[src/rtl/ifu_pkg.sv]
// Shared types and constants for the instruction fetch unit.
package ifu_pkg;

  // Fetch sequencer states: present address, await cache, hold while queue is full.
  typedef enum logic [1:0] {
    StSettle = 2'd0,
    StWait   = 2'd1,
    StFull   = 2'd2
  } ifu_state_t;

  // One buffered fetch: the PC it came from and the returned instruction word.
  typedef struct packed {
    logic [31:0] pc;
    logic [31:0] instr;
  } fetch_entry_t;

  localparam int unsigned INSTR_BYTES = 4;

  // Force an address onto a word boundary.
  function automatic logic [31:0] align_pc(input logic [31:0] addr);
    return {addr[31:2], 2'b00};
  endfunction

endpackage

[src/rtl/ifu_fifo.sv]
// Instruction FIFO for the fetch unit. Pointers carry one extra MSB so that
// full and empty are distinguished without a separate occupancy counter.
// Flush empties the queue in one cycle; the head reads as all-zero when empty.
module ifu_fifo
  import ifu_pkg::*;
#(
  parameter int unsigned Depth   = 4,
  parameter type         entry_t = fetch_entry_t
) (
  input  logic   clk_i,
  input  logic   rst_ni,
  input  logic   flush_i,
  input  logic   push_i,
  input  entry_t entry_i,
  input  logic   pop_i,
  output logic   full_o,
  output logic   empty_o,
  output entry_t head_o
);

  localparam int unsigned Aw = (Depth > 1) ? $clog2(Depth) : 1;

  logic [Aw:0]   wr_ptr_q, wr_ptr_d;
  logic [Aw:0]   rd_ptr_q, rd_ptr_d;
  logic [Aw-1:0] wr_idx, rd_idx;
  logic          push_en, pop_en;
  entry_t        mem_q [Depth];

  assign wr_idx = wr_ptr_q[Aw-1:0];
  assign rd_idx = rd_ptr_q[Aw-1:0];

  // Full/empty decode and accepted push/pop; a push into a full queue only
  // proceeds when the head is leaving in the same cycle.
  always_comb begin
    empty_o  = (wr_ptr_q == rd_ptr_q);
    full_o   = (wr_ptr_q[Aw] != rd_ptr_q[Aw]) && (wr_idx == rd_idx);
    pop_en   = pop_i && !empty_o;
    push_en  = push_i && (!full_o || pop_en);
    wr_ptr_d = wr_ptr_q;
    rd_ptr_d = rd_ptr_q;
    if (flush_i) begin
      wr_ptr_d = '0;
      rd_ptr_d = '0;
    end else begin
      if (push_en) wr_ptr_d = wr_ptr_q + (Aw + 1)'(1);
      if (pop_en)  rd_ptr_d = rd_ptr_q + (Aw + 1)'(1);
    end
  end

  // Pointer registers with synchronous active-low reset.
  always_ff @(posedge clk_i) begin
    if (!rst_ni) begin
      wr_ptr_q <= '0;
      rd_ptr_q <= '0;
    end else begin
      wr_ptr_q <= wr_ptr_d;
      rd_ptr_q <= rd_ptr_d;
    end
  end

  // Entry storage; contents are only meaningful between the pointers.
  always_ff @(posedge clk_i) begin
    if (rst_ni && push_en && !flush_i) begin
      mem_q[wr_idx] <= entry_i;
    end
  end

  // Head presentation; zero while empty so idle outputs are deterministic.
  always_comb begin
    head_o = '0;
    if (!empty_o) head_o = mem_q[rd_idx];
  end

endmodule

[src/rtl/instruction_fetch_unit.sv]
// Instruction fetch unit: walks a sequential PC, presents it to the cache CPU
// port, queues returned words with their PC and hands them to decode over a
// valid/ready handshake. A redirect flushes everything and restarts at the
// target. Optional performance counters are enabled with IFU_PERF_EN.
module instruction_fetch_unit
  import ifu_pkg::*;
#(
  parameter int unsigned QUEUE_DEPTH = 4,
  parameter logic [31:0] RESET_PC    = 32'h0000_0000
) (
  input  logic        HCLK,
  input  logic        HRESETn,
  output logic [31:0] fetch_addr,
  input  logic [31:0] fetch_data,
  input  logic        fetch_ready,
  input  logic        redirect_valid,
  input  logic [31:0] redirect_pc,
  output logic        instr_valid,
  input  logic        instr_ready,
  output logic [31:0] instr_data,
  output logic [31:0] instr_pc,
  output logic        fetch_busy
`ifdef IFU_PERF_EN
  ,
  output logic [31:0] perf_fetch_cnt,
  output logic [31:0] perf_stall_cnt
`endif
);

  ifu_state_t   state_q, state_d;
  logic [31:0]  pc_q, pc_d;
  logic         push, pop;
  logic         fifo_full, fifo_empty;
  fetch_entry_t push_entry, head;

  // Next-state, PC advance and push decision. The first cycle of a new
  // address (StSettle) ignores fetch_ready because the cache's ready may
  // still belong to the previous address. Redirect overrides everything.
  always_comb begin
    state_d = state_q;
    pc_d    = pc_q;
    push    = 1'b0;
    unique case (state_q)
      StSettle: state_d = StWait;
      StWait: begin
        if (fetch_ready) begin
          if (!fifo_full) begin
            push    = 1'b1;
            pc_d    = pc_q + 32'(INSTR_BYTES);
            state_d = StSettle;
          end else begin
            state_d = StFull;
          end
        end
      end
      StFull: begin
        // Occupancy is the registered view, so a pop this cycle only frees
        // the slot for next cycle's decision.
        if (!fifo_full) state_d = StSettle;
      end
      default: state_d = StSettle;
    endcase
    if (redirect_valid) begin
      state_d = StSettle;
      pc_d    = align_pc(redirect_pc);
      push    = 1'b0;
    end
  end

  // Sequencer state and fetch PC registers.
  always_ff @(posedge HCLK) begin
    if (!HRESETn) begin
      state_q <= StSettle;
      pc_q    <= RESET_PC;
    end else begin
      state_q <= state_d;
      pc_q    <= pc_d;
    end
  end

  // Entry formation and decode-side pop; a redirect cycle discards the pop.
  always_comb begin
    push_entry.pc    = pc_q;
    push_entry.instr = fetch_data;
    pop              = !fifo_empty && instr_ready && !redirect_valid;
  end

  ifu_fifo #(
    .Depth   (QUEUE_DEPTH),
    .entry_t (fetch_entry_t)
  ) u_fifo (
    .clk_i   (HCLK),
    .rst_ni  (HRESETn),
    .flush_i (redirect_valid),
    .push_i  (push),
    .entry_i (push_entry),
    .pop_i   (pop),
    .full_o  (fifo_full),
    .empty_o (fifo_empty),
    .head_o  (head)
  );

  // Output mapping.
  always_comb begin
    fetch_addr  = pc_q;
    fetch_busy  = (state_q == StWait);
    instr_valid = !fifo_empty;
    instr_data  = head.instr;
    instr_pc    = head.pc;
  end

`ifdef IFU_PERF_EN
  logic [31:0] fetch_cnt_q, stall_cnt_q;
  logic        stall_inc;

  // A stall is a WAIT cycle without data or any cycle blocked on a full queue.
  always_comb begin
    stall_inc = ((state_q == StWait) && !fetch_ready) || (state_q == StFull);
  end

  // Saturating counters, cleared only by reset (redirects leave them alone).
  always_ff @(posedge HCLK) begin
    if (!HRESETn) begin
      fetch_cnt_q <= '0;
      stall_cnt_q <= '0;
    end else begin
      if (push && (fetch_cnt_q != 32'hFFFF_FFFF)) fetch_cnt_q <= fetch_cnt_q + 32'd1;
      if (stall_inc && (stall_cnt_q != 32'hFFFF_FFFF)) stall_cnt_q <= stall_cnt_q + 32'd1;
    end
  end

  assign perf_fetch_cnt = fetch_cnt_q;
  assign perf_stall_cnt = stall_cnt_q;
`endif

endmodule

[config.mk]
export PLATFORM = asap7
export DESIGN_NAME = instruction_fetch_unit
export DESIGN_NICKNAME = d
export VERILOG_FILES = /design/src/rtl/ifu_pkg.sv /design/src/rtl/ifu_fifo.sv /design/src/rtl/instruction_fetch_unit.sv
export SDC_FILE = /design/constraint.sdc
export NUM_CORES = 1
export LEC_CHECK = 0
export BUFFER_PORTS_ARGS = -buffer_cell BUFx2_ASAP7_75t_R
export CAP_MARGIN = 25
export CORE_MARGIN = 1
export CORE_UTILIZATION = 45
export CORNER = BC
export DETAILED_ROUTE_END_ITERATION = 8
export HOLD_SLACK_MARGIN = 10.0
export PLACE_DENSITY_LB_ADDON = 0.25
export SYNTH_ARGS = -nofsm -noshare
export SYNTH_HDL_FRONTEND = slang
export SYNTH_SLANG_ARGS = --single-unit
[constraint.sdc]
# times in ps, capacitances in fF
create_clock -name HCLK -period 426 [get_ports HCLK]
set_input_delay 85.2 -clock HCLK [delete_from_list [all_inputs] [get_ports HCLK]]
set_output_delay 85.2 -clock HCLK [all_outputs]
set_load 0.5 [all_outputs]
==> summary.md, run 1 <==
| Metric | Value |
|---|---|
| Status | complete, no violations |
| Synth Flop Type | DFFHQNx1 |
| First-pass GRT wire length | around 6.6 mm |
| Max Cap Violations | 0 |
| Critical path class | flop to primary output |
| H-Tree Level Count | 2 |
| Post-CTS setup buffers | 0 |
| Initial Util | roughly 46% |
| Hold Buf Count CTS | 0 |
| Relative slew slack | 53.9% |
| CP Capture Type | primary output |
| Final setup TNS | 0 ps |
| Most common cell in the synthesized netlist | DFFHQNx1 |
| RSZ-0062 raised after global routing | false |
| Crit path launch type | flop |
| Capturing point of the worst reg2reg path | u_fifo.mem_q[0][54] |
| Flops & latches, synth | 288 |
| Top-area cell type share of the netlist area | 41.9% |
| Die Y | between 20 and 25 um |
| Die X | 23.1 um |
| Nets@finish | roughly 1700 |
| Final GP Congestion | around 0.54 |
| Worst Hold Class | input pin to flop |
| Layout area overhead | 8.48% |
| Multi-input gate area in the final layout | slightly below 100 um2 |
| CTS tree | done |
| CP arrival | roughly 300 ps |
| Initial DRC count | 335 |
| Fin cells | between 1500 and 2000 |
| DR vias/cell | 7.41 |
| Min Tclk post-route | just under 400 ps |
| Placed insts | 1796 |
| Vias in the first global route | about 12000 |
| Clock skew | 5.41 ps |
| Share of layout cells above drive strength 1 | 43.8% |
| Crit path largest cell delay | about 78 ps |
| Synth Cell Area | about 200 um2 |
| Crit-path max FO | slightly above 60 |
| Yosys top cell by area | DFFHQNx1 |
| Wire length per cell | between 2 and 2.5 um |
| Final Hold Fails | 0 |
| Max Slew Vio Count | 0 |
| Pleak | between 150 and 200 nW |
| Endpoints failing setup | 0 |
| DP HPWL | 2.72 mm |
| CTS Buf Count | 35 |
| # DRC | 0 |
| CP bufs+invs | 2 |
| Crit-path leading delay family | flip-flops |
| Root Driver | BUFx4 |
| GRT overflow | 0 |
| YS warnings | 1 |
| Distinct cells, synth | 39 |
| Crit path to | instr_data[4] |
| Pre-CTS WS | 91.8 ps |
| Reg area | approximately 84 um2 |
| Syn_area_per_cell | about 0.13 um2 |
| Sequential area share after synthesis | about two fifths |
| Commonest cells post-synth | 288 x DFFHQNx1, 260 x NAND2x1, 226 x OA21x2 |
| Ys async rst share | 0% |
| RR Startpoint | u_fifo.wr_ptr_q[1] |
| Pre-Repair DR Iteration Count | 4 |
| Clock-pin transition on the worst setup and hold timing paths | around 12 ps |
| Antenna cells | 0 |
| WP depth | 4 |
| Post-cts sizing count | 0 |
| Total routed wirelength | roughly 4.3 mm |
| FILL cells | around 2300 |
| Maximum root-to-sink buffer count | 3 |
| Reg-to-reg setup timing slack | ~130 ps |
| Pwr/cell area | 11000 nW/um2 |
| Die area | about 530 um2 |
| FMAX | around 2600 MHz |
| Critical path, cell by cell | BUFx6f -> OA211x2 -> OA21x2 -> BUFx2 |
| Slowest CP cell | DFFHQNx3 |
| Reg2reg path depth | 6 |
| Slew @ Worst Pin | about 150 ps |
| # rows | slightly below 80 |
| I/O pin count | between 150 and 200 |
| Clock Latency Late Sink | ~72 ps |
| Layout Utilization | approximately half |
| Req. time, crit path | roughly 340 ps |
| Setup ws final | about 36 ps |
| Worst vdd ir | ~4.3 mV |
| Pin count of the biggest net entering global routing | 65 |
| Post-route clock period utilization | about nine tenths |
| Post-Syn Instances | around 1600 |
| Routed via count | ~14000 |
| Post-DRT Antenna Nets | 0 |
| GR Util All Layers | about a tenth |
| Ranking of synthesized cells by area | DFFHQNx1 42%, OA21x2 12%, NAND2x1 11% |
| CTS sink cnt | approximately 290 |
| I/O Buffers | 160 |
| Core Region | roughly 440 um2 |
[report_power, final]
group / switching [W] / leakage (nW) / internal [W]
Combinational: 0.000116 / 104 / 0.000215
Clock: 0.000370 / 6.81 / 0.000463
Sequential: 0.0000701 / 44.0 / 0.00114
Total: 0.000557 / 155 / 0.00182
[worst min-delay path by stage]
stage / slack [ps] / cells after the start / end / start
after CTS: 23 / 2 / fetch_addr[16] / redirect_pc[16]
after detailed placement: 45 / 2 / u_fifo.mem_q[2][2] / u_fifo.mem_q[2][2]
after global routing: 23 / 2 / fetch_addr[16] / redirect_pc[16]
final: 27 / 2 / fetch_addr[16] / redirect_pc[16]
after floorplan: 44 / 2 / u_fifo.mem_q[2][0] / u_fifo.mem_q[2][0]
after global placement: 45 / 2 / u_fifo.mem_q[2][24] / u_fifo.mem_q[2][24]
[worst register-to-register path: cells and delay by family, from the launching register on]
kind / cells / stage delay (ps)
DFF: 1 / 56
xor gates and xnor gates: 1 / 38
and+or+nand+nor: 3 / 126
AOI/OAI and AO/OA: 1 / 17
buffers and inverters: 1 / 50
[logic make-up after synthesis]
family          Yosys count  synth area share (%)
flops                   288                  41.9
simple gates            484                  21.7
other cells               1                0.0218
buf+inv                 294                  8.83
compound gates          499                  26.2
xor+xnor                 16                  1.31
[state kept, by name, summed over array words and instances, names as in the netlist, named ones only]
signal and flops:
u_fifo.wr_ptr_q 3, state_q 2, fetch_addr 30, u_fifo.rd_ptr_q 3, u_fifo.mem_q 248
[metrics by stage]
| stage | hold slack (ps) | instance area, um2 | total power [W] |
|---|---|---|---|
| floorplan | 43.6 | 200 | 0.00152 |
| global placement | 44.6 | 209 | 0.00157 |
| detailed placement | 44.6 | 209 | 0.00158 |
| CTS | 22.9 | 217 | 0.00239 |
| global route | 22.6 | 217 | 0.00245 |
| finish | 26.6 | 217 | 0.00238 |
[placed cells by master (no fill, tap or decap), types with 5 or more instances in the layout]
cell type	instances
OA211x2	131
BUFx2	173
AO21x1	102
AND3x1	11
BUFx6f	9
AO22x1	14
INVx1	166
OR2x2	36
BUFx3	15
DFFHQNx1	287
XNOR2x2	9
OR5x1	5
OR4x1	20
BUFx4f	8
OA21x2	226
NAND2x1	260
BUFx8	30
AO32x1	12
BUFx4	5
AND2x2	78
NOR2x1	40
OR3x1	14
[per-layer routing]
layer	wire (um)	vias to the layer above	track usage, %
M5	102	0	1.75
M2	1790	7482	23.4
M1	-	5451	-
M3	1980	715	18.4
M6	0	0	0
M7	0	-	0
M4	409	117	2.90
[area by class of cell]
type                       instances  share of cell area [%]
timing repair buffer             184                    6.58
inverter                         167                    3.37
clock buffer                      58                    3.73
clock inverter                     3                   0.101
tap                              154                    2.07
sequential                       288                    38.7
tie                                4                  0.0805
multi-input combinational        999                    45.4
No activity file was read; power rests on OpenSTA's default activity.
==> run 2: changes to the inputs <==
==> constraint.sdc (replaced) <==
# times in ps, capacitances in fF
create_clock -name HCLK -period 426 [get_ports HCLK]
set_input_delay 85.2 -clock HCLK [delete_from_list [all_inputs] [get_ports HCLK]]
set_output_delay 85.2 -clock HCLK [all_outputs]
set_load 5 [all_outputs]
==> summary.md, run 2 (same netlist as run 1, synthesis figures left out) <==
| Metric | Value |
|---|---|
| Clock Latency Late Sink | 73 ps (about the same) |
| Hold Buf Count CTS | 0 (unchanged) |
| Fin area | 218 um2 (+0.23%) |
| Die area | 533 um2 (unchanged) |
| Min Tclk post-route | 391 ps (+0.478 ps) |
| Die Y | 23.1 um (unchanged) |
| CTS sink cnt | 288 (unchanged) |
| Root Driver | BUFx4 |
| DR vias/cell | 7.45 (+0.52%) |
| Core Region | 438 um2 (unchanged) |
| H-Tree Level Count | 2 (unchanged) |
| Pre-Repair DR Iteration Count | 4 (unchanged) |
| Relative slew slack | 58.4% (+4.5 points) |
| CP Capture Type | primary output |
| Share of layout cells above drive strength 1 | 44.0% (+0.16 points) |
| Layout area overhead | 8.72% |
| # DRC | 0 (unchanged) |
| Post-route clock period utilization | 91.7% (+0.11 points) |
| GRT overflow | 0 (unchanged) |
| Post-CTS setup buffers | 0 (unchanged) |
| Post-cts sizing count | 0 (unchanged) |
| Pin count of the biggest net entering global routing | 63 (-3.1%) |
| Maximum root-to-sink buffer count | 3 (unchanged) |
| Initial Util | 45.7% (unchanged) |
| Initial DRC count | 324 (-3.3%) |
| Worst Hold Class | input pin to flop |
| Multi-input gate area in the final layout | 98.6 um2 (unchanged) |
| Crit path to | instr_pc[23] |
| Wire length per cell | 2.32 um (+0.71%) |
| Antenna cells | 0 (unchanged) |
| Reg2reg path depth | 6 (unchanged) |
| Reg with most FFs | u_fifo.mem_q |
| Die X | 23.1 um (unchanged) |
| Capturing point of the worst reg2reg path | u_fifo.mem_q[1][53] |
| Slew @ Worst Pin | 133 ps (-14.5 ps) |
| Commonest non-fill, non-tap cell in the layout | DFFHQNx1 |
| CTS tree | done |
| Clock-pin transition on the worst setup and hold timing paths | 12 ps (about the same) |
| Area after DPL | 210 um2 (+0.35%) |
| Hold slack final | 26.3 ps (-0.334 ps) |
| GR Util All Layers | 9.64% (+0.12 points) |
| Final Hold Fails | 0 (unchanged) |
| RR Startpoint | u_fifo.wr_ptr_q[1] |
| DP HPWL | 2.77 mm (+1.9%) |
| Pleak | 156 nW (+0.80%) |
| Final GP Congestion | 0.540 (-0.74%) |
| I/O Buffers | 160 (unchanged) |
| Crit path launch type | flop |
| Crit-path max FO | 49 (-20%) |
| Nets@finish | 1756 (+0.46%) |
| Highest-count cells in the layout ignoring fill and taps | 287 x DFFHQNx1, 260 x NAND2x1, 226 x OA21x2, 173 x BUFx2, 166 x INVx1 |
| Pwr/cell area | 11000 nW/um2 (+0.17%) |
| Final setup TNS | 0 ps (unchanged) |
| FILL cells | 2280 (+0.93%) |
| Status | complete, no violations |
| Reg area | 84.0 um2 (unchanged) |
| CTS Buf Count | 36 (+2.9%) |
| Clock skew | 5.40 ps (-0.00838 ps) |
| # rows | 77 (unchanged) |
| Routed via count | 13900 (+0.79%) |
| Total routed wirelength | 4.32 mm (+0.98%) |
| Beginning of the critical path | u_fifo.wr_ptr_q[1] |
| Reg-to-reg setup timing slack | 120 ps (-8 ps) |
| Post-DRT Antenna Nets | 0 (unchanged) |
| Max Slew Vio Count | 0 (unchanged) |
| Max Cap Violations | 0 (unchanged) |
| First-pass GRT wire length | 6.63 mm (+0.75%) |
| FMAX | 2560 MHz (-0.12%) |
| Endpoints failing setup | 0 (unchanged) |
| Number of flip-flops in the largest register | 248 (unchanged) |
| Vias in the first global route | 12600 (+2.2%) |
| Req. time, crit path | 341 ps (about the same) |
| I/O pin count | 167 (unchanged) |
| Critical path class | flop to primary output |
| RSZ-0062 raised after global routing | false |
| Worst vdd ir | 3.99 mV (-7.3%) |
| CP arrival | 305 ps (about the same) |
[run 2: where the power goes]
| part | internal (W) | switching (W) |
|---|---|---|
| Sequential | 0.00115 | 0.0000703 |
| Combinational | 0.000216 | 0.000138 |
| Clock | 0.000451 | 0.000368 |
| Total | 0.00181 | 0.000577 |
[run 2: how the worst min path moves through the flow]
stage	startpoint	endpoint	slack, ps	cells after the start
after floorplan	u_fifo.mem_q[2][0]	u_fifo.mem_q[2][0]	44	2
after global placement	u_fifo.mem_q[2][17]	u_fifo.mem_q[2][17]	45	2
after detailed placement	u_fifo.mem_q[2][14]	u_fifo.mem_q[2][14]	44	2
after CTS	redirect_pc[16]	fetch_addr[16]	21	2
after global routing	redirect_pc[16]	fetch_addr[16]	20	2
final	redirect_pc[16]	fetch_addr[16]	26	2
[run 2: per-stage QoR]
step / utilization [%] / setup WS, ps / std cells / power [W]
6_report: 49.7 / 35.5 / 1862 / 0.00239
5_1_grt: 49.7 / 0.616 / 1862 / 0.00245
4_1_cts: 49.7 / 28.0 / 1862 / 0.00240
3_5_place_dp: 47.9 / 83.2 / 1803 / 0.00160
3_3_place_gp: 47.9 / 83.9 / 1803 / 0.00160
2_1_floorplan: - / 161 / 1585 / 0.00155
[run 2: layout make-up]
class | count | share of cell area [%]
Clock inverter | 3 | 0.100
Multi-Input combinational cell | 999 | 45.3
Tap cell | 154 | 2.06
Timing Repair Buffer | 191 | 6.90
Tie cell | 4 | 0.0804
Inverter | 167 | 3.36
Sequential cell | 288 | 38.6
Clock buffer | 56 | 3.62
[run 2: routing by layer]
layer | vias up | GRT usage, % | wire length (um)
M5 | 0 | 2.28 | 116
M7 | - | 0 | 0
M2 | 7595 | 23.3 | 1800
M4 | 131 | 2.65 | 382
M6 | 0 | 0 | 0
M3 | 685 | 18.9 | 2020
M1 | 5463 | - | -
[run 2: critical path, cell delays in order, from the launching register on]
cell	delay, ps
DFFHQNx1	56
XOR2x2	35
OR3x2	43
BUFx6f	35
OA21x2	25
BUFx2	19
==> run 3: changes to the inputs <==
--- a/config.mk
+++ b/config.mk
@@ -12,7 +12,7 @@
 export CORNER = BC
 export DETAILED_ROUTE_END_ITERATION = 8
 export HOLD_SLACK_MARGIN = 10.0
-export PLACE_DENSITY_LB_ADDON = 0.25
+export PLACE_DENSITY_LB_ADDON = 0.2
 export SYNTH_ARGS = -nofsm -noshare
 export SYNTH_HDL_FRONTEND = slang
 export SYNTH_SLANG_ARGS = --single-unit
==> summary.md, run 3 (same netlist as run 1, synthesis figures left out) <==
| Metric | Value |
|---|---|
| Fin area | 218 um2 (+0.18%) |
| CP bufs+invs | 2 (unchanged) |
| CTS sink cnt | 288 (unchanged) |
| Pwr/cell area | 11100 nW/um2 (+1.3%) |
| # rows | 77 (unchanged) |
| Final setup TNS | 0 ps (unchanged) |
| Post-DRT Antenna Nets | 0 (unchanged) |
| Internal power | 0.00184 W (+1.6%) |
| Total routed wirelength | 4.30 mm (-0.39%) |
| Max Cap Violations | 0 (unchanged) |
| CTS tree | done |
| Crit path largest cell delay | 57 ps (about the same) |
| Maximum root-to-sink buffer count | 3 (unchanged) |
| First-pass GRT wire length | 6.57 mm (-0.92%) |
| Switching Share | 24.0% (-0.13 points) |
| Psw | 0.000582 W (+0.91%) |
| Nets@finish | 1752 (-0.23%) |
| Pin count of the biggest net entering global routing | 117 (+86%) |
| Min Tclk post-route | 398 ps (+7.09 ps) |
| Hold Buf Count CTS | 0 (unchanged) |
| Critical path, cell by cell | XOR2x2 -> OR3x2 -> BUFx6f -> OA21x2 -> BUFx2 |
| Pre-Repair DR Iteration Count | 4 (unchanged) |
| Total power | 0.00242 W (+1.5%) |
| Die Y | 23.1 um (unchanged) |
| Vias in the first global route | 12400 (-1.1%) |
| Clock Latency Late Sink | 74 ps (about the same) |
| Slew @ Worst Pin | 121 ps (-11.6 ps) |
| Initial DRC count | 303 (-6.5%) |
| Wire length per cell | 2.31 um (-0.29%) |
| I/O Buffers | 160 (unchanged) |
| CTS Buf Count | 36 (unchanged) |
| DP HPWL | 2.76 mm (-0.41%) |
| Worst Hold Class | input pin to flop |
| Root Driver | BUFx4 |
| Routed via count | 13800 (-0.27%) |
| Status | complete, no violations |
| Final Hold Fails | 0 (unchanged) |
| RSZ-0062 raised after global routing | false |
| # DRC | 0 (unchanged) |
| CP arrival | 312 ps (+7 ps) |
| Clock-pin transition on the worst setup and hold timing paths | 12 ps (about the same) |
| Crit-path max FO | 30 (-39%) |
| I/O pin count | 167 (unchanged) |
| H-Tree Level Count | 2 (unchanged) |
| Antenna cells | 0 (unchanged) |
| Final GP Congestion | 0.544 (+0.63%) |
| FMAX | 2520 MHz (-1.8%) |
| GR Util All Layers | 9.53% (-0.11 points) |
| Initial Util | 45.7% (unchanged) |
| Crit path launch type | flop |
| Reg with most FFs | u_fifo.mem_q |
| CP Capture Type | primary output |
| Req. time, crit path | 341 ps (about the same) |
| Share of layout cells above drive strength 1 | 44.0% (about the same) |
| GRT overflow | 0 (unchanged) |
| Worst vdd ir | 3.66 mV (-8.2%) |
| Commonest non-fill, non-tap cell in the layout | DFFHQNx1 |
| Max Slew Vio Count | 0 (unchanged) |
| Slowest CP cell | DFFHQNx1 |
| Highest-count cells in the layout ignoring fill and taps | 287 x DFFHQNx1, 259 x NAND2x1, 226 x OA21x2, 174 x BUFx2, 166 x INVx1 |
| Number of flip-flops in the largest register | 248 (unchanged) |
| Clock power share | 35.3% (+1.0 points) |
| Die area | 533 um2 (unchanged) |
| Core Region | 438 um2 (unchanged) |
| Crit-path leading delay family | flip-flops |
| Area after DPL | 209 um2 (-0.13%) |
| Register share of total power | 50.1% (-0.8 points) |
| Die X | 23.1 um (unchanged) |
| Endpoints failing setup | 0 (unchanged) |
| Layout area overhead | 8.92% |
| Logic pwr share | 14.6% (-0.2 points) |
| Clock skew | 5.50 ps (+0.100 ps) |
| Relative slew slack | 62.1% (+3.6 points) |
| DR vias/cell | 7.44 (-0.16%) |
| Critical path class | flop to primary output |
| Post-route clock period utilization | 93.3% (+1.7 points) |
| Pleak | 157 nW (+0.35%) |
-- run 3: layer usage --
layer	vias up	track usage [%]	routed length [um]
M1	5458	-	-
M2	7588	23.0	1810
M3	660	18.4	2000
M4	129	2.54	348
M5	2	2.62	142
M6	0	0	0
M7	-	0	0
-- run 3: area by class of cell --
class	count	area, um2
Clock buffer	58	8.30
Timing Repair Buffer	187	14.9
Tap cell	154	4.49
Clock inverter	3	0.248
Sequential cell	288	84.0
Fill cell	2295	220
Tie cell	4	0.175
Multi-Input combinational cell	999	98.7
Inverter	167	7.32
-- run 3: power by group through the flow --
stage / Sequential, W / Combinational (W) / Clock [W]
after CTS: 0.00122 / 0.000356 / 0.000866
after floorplan: 0.00124 / 0.000307 / 0
after detailed placement: 0.00125 / 0.000354 / 0
after global placement: 0.00125 / 0.000353 / 0
after global routing: 0.00122 / 0.000370 / 0.000901
final: 0.00121 / 0.000354 / 0.000855
-- run 3: final timing paths --
path | slack, ps | start | cells after the start | endpoint
min reg2reg | 45 | u_fifo.mem_q[2][5] | 2 | u_fifo.mem_q[2][5]
max | 28 | u_fifo.wr_ptr_q[1] | 5 | instr_pc[24]
max reg2reg | 127 | u_fifo.wr_ptr_q[1] | 6 | u_fifo.mem_q[1][19]
min | 26 | redirect_pc[16] | 2 | fetch_addr[16]
-- run 3: worst reg2reg max path, delay by kind of cell (launching register included) --
family,cells,stage delay [ps]
xor gates and xnor gates,1,38
buffers and inverters,1,53
and+or+nand+nor,3,123
AOI/OAI and AO/OA,1,17
DFF,1,57
-- run 3: per-stage QoR --
step                setup slack (ps)  utilization (%)  hold slack [ps]  cells
floorplan                        161                -             43.6   1585
global placement                89.7             47.8             44.5   1798
detailed placement              88.2             47.8             44.5   1798
CTS                             27.7             49.8             21.5   1859
global route                    12.8             49.8             20.1   1860
finish                          28.4             49.8             25.7   1860
-- run 3: repair_timing --
action | CTS | global route
setup endpoints to repair | 0 | 21
setup buffers | 0 | 1
gates resized for setup | 0 | 1
hold endpoints to repair | 0 | 0
